--- src/rtl/laser_score.sv ---
// laser_score: scores a two-circle placement by snooping the placer's point
// stream, latching the circle centers on DONE_IN, then counting the points
// covered by each circle and by their union, one point per cycle.
//
// state   | meaning
// --------+--------------------------------------------------------------
// S_IDLE  | after reset; first edge stores point 0
// S_LOAD  | storing points 1..NPTS-1 from X/Y
// S_WAIT  | stream captured, waiting for placer DONE_IN
// S_EVAL  | scoring one stored point per edge against the latched centers
// S_HOLD  | results final and frozen until RST
module laser_score #(
  parameter int NPTS      = 40,
  parameter int RADIUS_SQ = 16
) (
  input  logic       CLK,
  input  logic       RST,
  input  logic [3:0] X,
  input  logic [3:0] Y,
  input  logic [3:0] C1X,
  input  logic [3:0] C1Y,
  input  logic [3:0] C2X,
  input  logic [3:0] C2Y,
  input  logic       DONE_IN,
  output logic [5:0] CNT1,
  output logic [5:0] CNT2,
  output logic [5:0] SCORE,
  output logic       VALID,
  output logic       BUSY
);

  typedef enum logic [2:0] {
    S_IDLE,
    S_LOAD,
    S_WAIT,
    S_EVAL,
    S_HOLD
  } state_t;

  localparam logic [5:0] LAST_IDX = 6'(NPTS - 1);
  localparam logic [8:0] R_SQ     = 9'(RADIUS_SQ);

  state_t     state_q, state_d;
  logic [5:0] idx_q, idx_d;
  logic [5:0] acc1_q, acc1_d;
  logic [5:0] acc2_q, acc2_d;
  logic [5:0] accu_q, accu_d;
  logic [3:0] c1x_q, c1x_d, c1y_q, c1y_d;
  logic [3:0] c2x_q, c2x_d, c2y_q, c2y_d;
  logic [5:0] cnt1_q, cnt1_d;
  logic [5:0] cnt2_q, cnt2_d;
  logic [5:0] score_q, score_d;
  logic       valid_q, valid_d;
  logic       busy_q, busy_d;

  logic [7:0] pts_q [NPTS];
  logic       pt_we;
  logic [7:0] cur_pt;
  logic [8:0] d1_sq, d2_sq;
  logic       hit1, hit2;

  // Squared distance kept at full 9-bit width so far-away centers never wrap
  // back inside the radius.
  function automatic logic [8:0] dist_sq(input logic [3:0] px, input logic [3:0] py,
                                         input logic [3:0] cx, input logic [3:0] cy);
    logic [3:0] dx, dy;
    logic [7:0] dx2, dy2;
    dx  = (px >= cx) ? (px - cx) : (cx - px);
    dy  = (py >= cy) ? (py - cy) : (cy - py);
    dx2 = {4'b0, dx} * {4'b0, dx};
    dy2 = {4'b0, dy} * {4'b0, dy};
    return {1'b0, dx2} + {1'b0, dy2};
  endfunction

  // Coverage test of the currently indexed stored point against both centers.
  always_comb begin
    cur_pt = pts_q[idx_q];
    d1_sq  = dist_sq(cur_pt[3:0], cur_pt[7:4], c1x_q, c1y_q);
    d2_sq  = dist_sq(cur_pt[3:0], cur_pt[7:4], c2x_q, c2y_q);
    hit1   = (d1_sq <= R_SQ);
    hit2   = (d2_sq <= R_SQ);
  end

  // Next-state and next-output logic for the sequencing FSM.
  always_comb begin
    state_d = state_q;
    idx_d   = idx_q;
    acc1_d  = acc1_q;
    acc2_d  = acc2_q;
    accu_d  = accu_q;
    c1x_d   = c1x_q;
    c1y_d   = c1y_q;
    c2x_d   = c2x_q;
    c2y_d   = c2y_q;
    cnt1_d  = cnt1_q;
    cnt2_d  = cnt2_q;
    score_d = score_q;
    valid_d = valid_q;
    busy_d  = busy_q;
    pt_we   = 1'b0;

    if (RST) begin
      state_d = S_IDLE;
      idx_d   = '0;
      acc1_d  = '0;
      acc2_d  = '0;
      accu_d  = '0;
      cnt1_d  = '0;
      cnt2_d  = '0;
      score_d = '0;
      valid_d = 1'b0;
      busy_d  = 1'b0;
    end else begin
      case (state_q)
        S_IDLE: begin
          pt_we   = 1'b1;
          idx_d   = 6'd1;
          busy_d  = 1'b1;
          state_d = S_LOAD;
        end
        S_LOAD: begin
          pt_we = 1'b1;
          if (idx_q == LAST_IDX) begin
            idx_d   = '0;
            busy_d  = 1'b0;
            state_d = S_WAIT;
          end else begin
            idx_d = idx_q + 6'd1;
          end
        end
        S_WAIT: begin
          if (DONE_IN) begin
            c1x_d   = C1X;
            c1y_d   = C1Y;
            c2x_d   = C2X;
            c2y_d   = C2Y;
            idx_d   = '0;
            acc1_d  = '0;
            acc2_d  = '0;
            accu_d  = '0;
            busy_d  = 1'b1;
            state_d = S_EVAL;
          end
        end
        S_EVAL: begin
          acc1_d = acc1_q + {5'b0, hit1};
          acc2_d = acc2_q + {5'b0, hit2};
          accu_d = accu_q + {5'b0, hit1 | hit2};
          if (idx_q == LAST_IDX) begin
            cnt1_d  = acc1_d;
            cnt2_d  = acc2_d;
            score_d = accu_d;
            valid_d = 1'b1;
            busy_d  = 1'b0;
            state_d = S_HOLD;
          end else begin
            idx_d = idx_q + 6'd1;
          end
        end
        S_HOLD: begin
          state_d = S_HOLD;
        end
        default: begin
          state_d = S_IDLE;
        end
      endcase
    end
  end

  // State, accumulator, latched-center and output registers.
  always_ff @(posedge CLK) begin
    state_q <= state_d;
    idx_q   <= idx_d;
    acc1_q  <= acc1_d;
    acc2_q  <= acc2_d;
    accu_q  <= accu_d;
    c1x_q   <= c1x_d;
    c1y_q   <= c1y_d;
    c2x_q   <= c2x_d;
    c2y_q   <= c2y_d;
    cnt1_q  <= cnt1_d;
    cnt2_q  <= cnt2_d;
    score_q <= score_d;
    valid_q <= valid_d;
    busy_q  <= busy_d;
  end

  // Point storage; contents are don't-care until rewritten after reset.
  always_ff @(posedge CLK) begin
    if (pt_we) begin
      pts_q[idx_q] <= {Y, X};
    end
  end

  assign CNT1  = cnt1_q;
  assign CNT2  = cnt2_q;
  assign SCORE = score_q;
  assign VALID = valid_q;
  assign BUSY  = busy_q;

endmodule

--- config.mk ---
export PLATFORM = ihp-sg13g2
export DESIGN_NAME = laser_score
export DESIGN_NICKNAME = d
export VERILOG_FILES = /design/src/rtl/laser_score.sv
export SDC_FILE = /design/constraint.sdc
export NUM_CORES = 1
export LEC_CHECK = 0
export BUFFER_PORTS_ARGS = -buffer_cell sg13g2_buf_4
export CAP_MARGIN = 25
export CORE_ASPECT_RATIO = 2
export CORE_MARGIN = 22
export CORE_UTILIZATION = 62
export CTS_CLUSTER_SIZE = 6
export DETAILED_ROUTE_END_ITERATION = 8
export GPL_ROUTABILITY_DRIVEN = 0
export PLACE_DENSITY = 0.82
export SLEW_MARGIN = 5
export SYNTH_ARGS = -nofsm -noshare
export SYNTH_HDL_FRONTEND = slang
export SYNTH_SLANG_ARGS = --single-unit
--- constraint.sdc ---
create_clock -name CLK -period 5 [get_ports CLK]
set_clock_uncertainty 0.2 [all_clocks]
set_input_delay 0.5 -clock CLK [delete_from_list [all_inputs] [get_ports CLK]]
set_output_delay 0.5 -clock CLK [all_outputs]
set_load 0.005 [all_outputs]
# After elaboration in Yosys (flattened, before gate mapping)

Memories as Yosys holds them, arrays and structs flattened. A register that Yosys moved wholly into a read port is not among the register bits.
Cells that the tools add are included.

Output and inout bits: 20
Register bits: 63
Word-level logic and storage cells: 87
RAM bits: 320
Memories kept: 1

Multiply operators: 4
Muxes and demuxes: 24
Equality and inequality tests: 10
Reductions and logical operators: 12
Add/sub/neg operators: 14
Bitwise logic cells: 2
$lt $le $gt $ge: 6

Memory list:

| memory | words | bits a word | read ports | clocked after Yosys merged registers in | wr ports | RTL line | RTL |
|---|---|---|---|---|---|---|---|
| pts_q  | 40    | 8           | 1          | 1                                       | 1        | 56       | `logic [7:0] pts_q [NPTS];` |

Operators by type and width:

| operator                                                        | count |
|---|---|
| case mux 6 bit (2 select lines)                                 | 3 |
| multiplier 4 x 4 -> 8 bit                                       | 4 |
| subtractor 4 bit                                                | 8 |
| two-way mux 6 bit                                               | 5 |
| case mux 6 bit (4 select lines)                                 | 1 |
| adder 6 x 1 -> 6 bit                                            | 3 |
| adder 8 x 8 -> 9 bit                                            | 2 |
| less-or-equal comparator 9 x 5 -> 1 bit (second input constant) | 2 |
| >= comparator 4 bit                                             | 4 |
| two-way mux 4 bit                                               | 4 |
| case mux 3 bit (5 select lines)                                 | 1 |
| AND reduction 3 bit                                             | 4 |
| two-way mux 3 bit                                               | 3 |
| inequality test 2 bit (second input constant)                   | 4 |
| adder 6 x 1 -> 6 bit (second input constant)                    | 1 |
| == test 3 x 2 -> 1 bit (second input constant)                  | 2 |
| == test 6 bit (second input constant)                           | 1 |
| two-way mux 1 bit                                               | 6 |
| AND reduction 2 bit                                             | 2 |
| nonzero test 4 bit                                              | 1 |
| OR reduction 2 bit                                              | 2 |
| == test 3 x 1 -> 1 bit (second input constant)                  | 1 |
| == test 3 bit (second input constant)                           | 1 |
| zero test 3 bit                                                 | 1 |
| 6 further kinds                                                 | 6 |

# Depth between registers and ports, before layout

Gate-level depths: netlist (run 1).

Word-level depth: 8
Depth in mapped cells: 32

# Least setup slack after synthesis (run 1)

Ideal clock, no wire load.

Path type: reg2reg
Start: register (tool-made name)
End: register acc1_q[4]
Stages on the path, launching flop included: 31
Required time: 4.673 ns
Library setup time: 0.127 ns
Arrival time: 3.499 ns
Path buffers: 10
Period minus slack after synthesis: 3.827 ns
Slack: 1.173 ns
Path through: dfrbpq_1 buf_16 buf_16 buf_16 mux2_1 mux4_1 a221oi_1 o21ai_1 buf_1 or3_1 buf_1 nand3_1 buf_2 nand2_1 a221oi_1 buf_4 nor2_2 xnor2_1 xnor2_1 a221oi_1 nand4_1 buf_2 and2_2 buf_8 xnor2_1 mux2_1 and4_2 buf_8 nand4_1 or2_1 a22oi_1

RTL lines:

| what                 | RTL line | RTL |
|---|---|---|
| to (signal assigned) | 174      | `acc1_q <= acc1_d;` |
| to (decl)            | 45       | `logic [5:0] acc1_q, acc1_d;` |

==> results of run 1 <==
## cell usage in the layout, fill, tap and decap left out, types with 2 or more instances in the layout
| master | netlist | final |
|---|---|---|
| inv_1 | 48 | 49 |
| buf_8 | 21 | 8 |
| nand3_1 | 52 | 52 |
| tiehi | 1 | 389 |
| nor2_1 | 112 | 112 |
| or4_1 | 12 | 12 |
| and3_1 | 13 | 13 |
| nor2b_1 | 16 | 16 |
| a22oi_1 | 45 | 45 |
| dfrbpq_2 | 0 | 3 |
| nor4_2 | 0 | 2 |
| nand2_2 | 5 | 6 |
| mux4_1 | 70 | 70 |
| nor2_2 | 7 | 7 |
| nand2_1 | 93 | 92 |
| a21o_1 | 31 | 31 |
| dfrbpq_1 | 389 | 386 |
| xnor2_1 | 34 | 34 |
| and3_2 | 2 | 2 |
| a221oi_1 | 30 | 30 |
| a21oi_1 | 70 | 70 |
| buf_1 | 181 | 148 |
| nand2b_1 | 28 | 28 |
| nor4_1 | 13 | 11 |
| xor2_1 | 10 | 10 |
| and2_1 | 27 | 27 |
| nand3b_1 | 8 | 8 |
| a21oi_2 | 7 | 7 |
| buf_2 | 29 | 24 |
| or2_1 | 24 | 23 |
| buf_4 | 23 | 54 |
| nand4_1 | 27 | 27 |
| mux2_1 | 382 | 382 |
| nor3_1 | 36 | 36 |
| inv_2 | 6 | 6 |
| buf_16 | 6 | 97 |
| or3_1 | 9 | 9 |
| o21ai_1 | 96 | 96 |
## cell families after synthesis
family | after synthesis
simple gates | 490
mux | 452
flops | 389
buf+inv | 314
compound gates | 279
xor+xnor | 44
other cells | 1
## layer usage
metal / track usage / up-vias / routed length [µm] / part of all wire
Metal5: 0 / - / 21 / 0.00026
Metal4: 0.0259 / 2 / 8960 / 0.11
Metal3: 0.140 / 993 / 27200 / 0.33
Metal2: 0.346 / 7984 / 46100 / 0.56
Metal1: - / 7865 / - / -
## repair_timing
action,4_1_cts,5_1_grt
pin swaps,7,16
setup endpoints to repair,30,34
hold endpoints to repair,0,0
gates resized for setup,1,17
hold buffers,0,0
setup buffers,15,23
## how the worst max path moves through the flow
stage	to	cells after the start	start
2_1_floorplan	acc1_q[4]	30	register
3_3_place_gp	acc1_q[4]	25	register
3_5_place_dp	acc1_q[4]	24	register
4_1_cts	acc1_q[4]	26	register
5_1_grt	acc1_q[4]	25	register
6_report	acc1_q[4]	27	register
## state kept, by name, summed over array words and instances (netlist names), named ones only
signal and count:
BUSY 1, CNT1 6, CNT2 6, SCORE 6, VALID 1, acc1_q 6, acc2_q 6, accu_q 6
c1x_q 4, c1y_q 4, c2x_q 4, c2y_q 4, idx_q 6, pts_q 320, state_q 3
## power by group
part / switching (mW) / total [mW] / internal (mW)
combinational: 0.605 / 1.02 / 0.419
clock: 1.14 / 3.95 / 2.81
sequential: 0.0332 / 4.35 / 4.32
## cell type report
class,instances,area share
inverters,54,0.00657
flip-flops and latches,389,0.411
clock buffers,97,0.0948
clock inverters,1,0.000117
multi-input cells,1265,0.378
tie cells,389,0.0608
repair buffers,234,0.0488
## through the flow
step                worst slack [ns]  hold WS, ns
global placement             -0.0771       0.0893
detailed placement            -0.168        0.102
floorplan                       1.17       0.0776
global route                -0.00328        0.103
finish                         0.233       0.0993
CTS                           0.0509        0.108
## tightest hold or removal path, stage by stage (launching register included)
cell      delay, ns
dfrbpq_1       0.17
inv_1          0.03
a21oi_1        0.05
==> flow_summary_export.csv, run 1 <==
group,metric,value,unit
outcome,status,"complete, but fails checks",
outcome,violations,"fanout limit",
critical_path,crit_slowest_cell,"nand4_1",
worst_hold_path,worstHoldStart,"VALID",
timing,period_needed,4.77,ns
floorplan,die_w,223,µm
synthesis,ys_top_cells_by_count,"389 x dfrbpq_1, 382 x mux2_1, 181 x buf_1, 112 x nor2_1, 96 x o21ai_1",
timing,finalMaxSlewViolations,0,
power_and_ir_drop,vdd_drop_max,0.00383,V
floorplan,initial_core_util,0.624,
drt,drcViolationCount,0,
timing,setup_tns,0,ns
global_route,grt_pass1_wl,124000,µm
synthesis,synth.area.mux_share,0.242,
drt,drt_pass1_iterations,4,
clock_tree,clk_latency,0.33,ns
synthesis,ys_warn_count,1,
synthesis,synth_comb_area_leader,"multiplexers",
worst_hold_path,min_to,"VALID",
critical_path,worstPathMaxFanout,8,
cells_and_area,syn_to_final_growth,17.3,%
cells_and_area,finalNonFillerCells,2429,
critical_path,end_kind,"register",
floorplan,core_area,0.0634,mm²
global_route,grt_antenna_before_repair,0,
synthesis,post_synth_num_cell_types,42,
drt,wl,82300,µm
placement,dp_hpwl,60000,µm
timing,drv_fanout,1,
cells_and_area,n_antenna_cell,0,
cells_and_area,multi_input_area,0.0176,mm²
cells_and_area,layout.nets,2442,
flow_run,maxCapViolCount,0,
clock_tree,cts_tree,"built",
power_and_ir_drop,total_power,9.33,mW
worst_hold_path,min_path_type,"reg -> reg",
clock_tree,htreeDepth,4,
worst_hold_path,min_path_cells,2,
critical_path,critPathLaunchType,"register",
drt,routedWlPerCell,33.9,µm
synthesis,synth_seq_cells,389,
clock_tree,root_buffer,"buf_16",
drt,drtIter0Drc,1543,
clock_tree,cts.sinks,389,
cells_and_area,final_layout_size_suffix_gt1_frac,0.0914,
global_route,grt_max_degree,17,
synthesis,syn-cell-area,0.0396,mm²
clock_tree,cts_max_path_buffers,3,
timing,setup_viol,0,
placement,placedCellCount,2293,
synthesis,synth-simple-area-share,0.111,
drt,vias_per_cell,6.93,
critical_path,path_class,"reg -> reg",
critical_path,reg2reg_depth,27,
global_route,grt-ovfl-total,0,
critical_path,max_stage_delay,0.29,ns
floorplan,die_height,401,µm
critical_path,worst_ep_arrival_time,4.75,ns
global_route,grtUsageTotal,0.122,
drt,ant_nets,0,
placement,place_area,0.0416,mm²
placement,port-buffer-count,46,
clock_tree,cts_made_buffers,82,
drt,route.vias.total,16800,
synthesis,syn_area_per_cell,20.1,µm²
synthesis,synthCells,1969,
critical_path,path_buf_inv,7,
timing,fmax,210,MHz
synthesis,synthFlopType,"dfrbpq_1",
synthesis,synth_top_cell_area_share,0.481,
critical_path,r2r-end,"acc1_q[4]",
floorplan,dieArea,0.0894,mm²
global_route,grt_pass1_vias,16300,
floorplan,rows,94,
clock_tree,path_clk_slew,0.02,ns
synthesis,yosysMostFrequentCell,"dfrbpq_1",
timing,finalHoldViolCount,0,
synthesis,netlist_top_cells_area,"dfrbpq_1 48%, mux2_1 18%, mux4_1 6.7%, buf_1 3.3%, o21ai_1 2.2%",
cells_and_area,final_util,0.732,
cells_and_area,design_area,0.0464,mm²
floorplan,io_pins,47,
synthesis,ys_seq_area_frac,0.481,
floorplan,nWellTaps,0,
power_and_ir_drop,power_density,201,mW/mm²
power_and_ir_drop,leakage,1440,nW
timing,worst_slew_pin_slew,1.32,ns
cells_and_area,fillers,2441,
critical_path,crit_family,"simple AND/OR/NAND/NOR gates",
synthesis,synth-xor-area-share,0.0161,
critical_path,crit_required,4.99,ns
synthesis,synth.largest_area_cell,"dfrbpq_1",
timing,slew_headroom,0.472,
critical_path,path_common_cell,"xnor2_1",
timing,post-route-period-util,0.953,
critical_path,r2r_setup_slack,0.23,ns
synthesis,synth_compound_area_frac,0.0739,
cells_and_area,regArea,0.0191,mm²
No activity file was read; power rests on OpenSTA's default activity.
==> run 2: changes to the inputs <==
Settings changed: BUFFER_PORTS_ARGS -buffer_cell sg13g2_buf_4 to -buffer_cell sg13g2_buf_2.
==> flow_summary_export.csv, run 2 (synthesis results as in run 1) <==
group,metric,value,unit
timing,slew_headroom,0.449,
cells_and_area,layout_common_cells,"389 x dfrbpq_1, 389 x tiehi, 382 x mux2_1",
power_and_ir_drop,power_frac_seq,0.467,
power_and_ir_drop,total_power,9.33,mW
timing,fmax,211,MHz
timing,worst_slew_pin_slew,1.38,ns
worst_hold_path,min_path_type,"reg -> reg",
critical_path,r2r_setup_slack,0.26,ns
placement,dp_hpwl,60400,µm
global_route,grt_pass1_vias,16100,
drt,vias_per_cell,6.93,
critical_path,reg2reg_depth,26,
drt,drcViolationCount,0,
drt,routedWlPerCell,34.1,µm
outcome,violations,"fanout limit",
cells_and_area,final_layout_size_suffix_gt1_frac,0.0863,
placement,preCtsSetupSlack,0.186,ns
global_route,grt_antenna_before_repair,0,
critical_path,worstPathMaxFanout,8,
power_and_ir_drop,p_comb_frac,0.108,
critical_path,critPathLaunchType,"register",
clock_tree,cts.sinks,389,
power_and_ir_drop,leakage,1440,nW
drt,ant_nets,0,
clock_tree,clk_latency,0.32,ns
worst_hold_path,min_path_cells,2,
drt,wl,82900,µm
power_and_ir_drop,p_sw,1.79,mW
global_route,grtUsageTotal,0.123,
power_and_ir_drop,pwr-share-clk,0.425,
clock_tree,cts_tree,"built",
power_and_ir_drop,power_density,202,mW/mm²
cells_and_area,fillers,2528,
global_route,grt_max_degree,17,
power_and_ir_drop,power.internal,7.54,mW
critical_path,path_class,"reg -> reg",
worst_hold_path,min_to,"VALID",
clock_tree,htreeDepth,4,
floorplan,dieArea,0.0894,mm²
power_and_ir_drop,vdd_drop_max,0.00246,V
floorplan,initial_core_util,0.624,
timing,setup_tns,0,ns
global_route,grt_pass1_wl,124000,µm
timing,period_needed,4.74,ns
floorplan,rows,94,
floorplan,core_area,0.0634,mm²
drt,drtIter0Drc,1473,
clock_tree,path_clk_slew,0.02,ns
timing,finalHoldViolCount,0,
placement,place_area,0.0415,mm²
floorplan,die_height,401,µm
power_and_ir_drop,switching_share,0.191,
clock_tree,cts_made_buffers,82,
timing,finalWorstSetupSlack,0.257,ns
cells_and_area,top_register,"pts_q",
flow_run,maxCapViolCount,0,
worst_hold_path,worstHoldStart,"VALID",
global_route,grt-ovfl-total,0,
clock_tree,root_buffer,"buf_16",
outcome,status,"complete, but fails checks",
cells_and_area,n_antenna_cell,0,
critical_path,worst_ep_arrival_time,4.72,ns
placement,port-buffer-count,46,
timing,drv_fanout,1,
timing,finalMaxSlewViolations,0,
floorplan,io_pins,47,
clock_tree,cts_max_path_buffers,3,
cells_and_area,syn_to_final_growth,16.5,%
timing,post-route-period-util,0.949,
cells_and_area,design_area,0.0461,mm²
timing,setup_viol,0,
critical_path,r2r-end,"acc1_q[4]",
critical_path,end_kind,"register",
cells_and_area,largest_register_ffs,320,
placement,placedCellCount,2303,
timing,whs,0.105,ns
cells_and_area,finalNonFillerCells,2434,
floorplan,nWellTaps,0,
critical_path,crit_required,4.98,ns
clock_tree,ctsHoldBuffers,0,
cells_and_area,layout.nets,2447,
drt,drt_pass1_iterations,5,
drt,route.vias.total,16900,
floorplan,die_w,223,µm
cells_and_area,final_util,0.727,
-- run 2: cell count changes in the layout (fill, tap and decap cells not counted) --
cell and delta:
buf_1 +11, buf_2 +45, buf_4 -48, buf_8 -3, dfrbpq_1 +3, dfrbpq_2 -3
nand2_1 +1, nand2_2 -1, nor4_1 +1, nor4_2 -1, or2_1 +1, or2_2 -1
-- run 2: worst max path at each step --
stage / slack [ns] / end / from
after global placement: 0.32 / acc1_q[5] / register
after detailed placement: 0.19 / acc1_q[5] / register
after floorplan: 1.17 / acc1_q[4] / register
final: 0.26 / acc1_q[4] / register
after CTS: 0.14 / acc1_q[5] / register
after global routing: -0.02 / acc1_q[5] / register
-- run 2: area by class of cell --
class                      instances  area, µm²  area share
clock buffer                      97       4400      0.0954
tie                              389       2820      0.0612
multi-input combinational       1265      17600       0.381
timing repair buffer             239       1980      0.0430
clock inverter                     1       5.44    0.000118
inverter                          54        305     0.00661
sequential                       389      19100       0.413
-- run 2: repair_timing --
action,CTS,global route
endpoints found under the setup margin,0,31
setup buffers,0,33
resized for setup,0,4
-- run 2: per-layer routing --
| layer | track usage | vias to the layer above | wire [µm] |
|---|---|---|---|
| Metal1 | - | 7866 | - |
| Metal2 | 0.352 | 7999 | 47200 |
| Metal3 | 0.139 | 999 | 26900 |
| Metal4 | 0.0248 | 15 | 8750 |
| Metal5 | 0 | - | 41 |
-- run 2: power by group through the flow --
stage	clock, mW	sequential [mW]	combinational, mW
CTS	3.97	4.35	0.940
detailed placement	0	4.38	0.928
floorplan	0	4.37	0.812
finish	3.97	4.36	1.01
global placement	0	4.38	0.903
global route	4.10	4.36	1.09
-- run 2: worst max-delay path, cell delays in order, from the launching register on --
cell and delay [ns]:
dfrbpq_1 0.20, buf_2 0.17, nor2b_1 0.31, a22oi_1 0.31, and2_1 0.17, a22oi_1 0.22, buf_1 0.18, nand3_1 0.10
o21ai_1 0.10, o21ai_1 0.10, a221oi_1 0.15, buf_2 0.13, buf_1 0.18, inv_1 0.16, buf_1 0.15, or4_1 0.22
nand4_1 0.09, buf_2 0.11, buf_1 0.07, a22oi_1 0.07, or3_1 0.17, a221oi_1 0.20, and4_2 0.28, buf_2 0.12
nand4_1 0.18, or2_1 0.16, a22oi_1 0.09
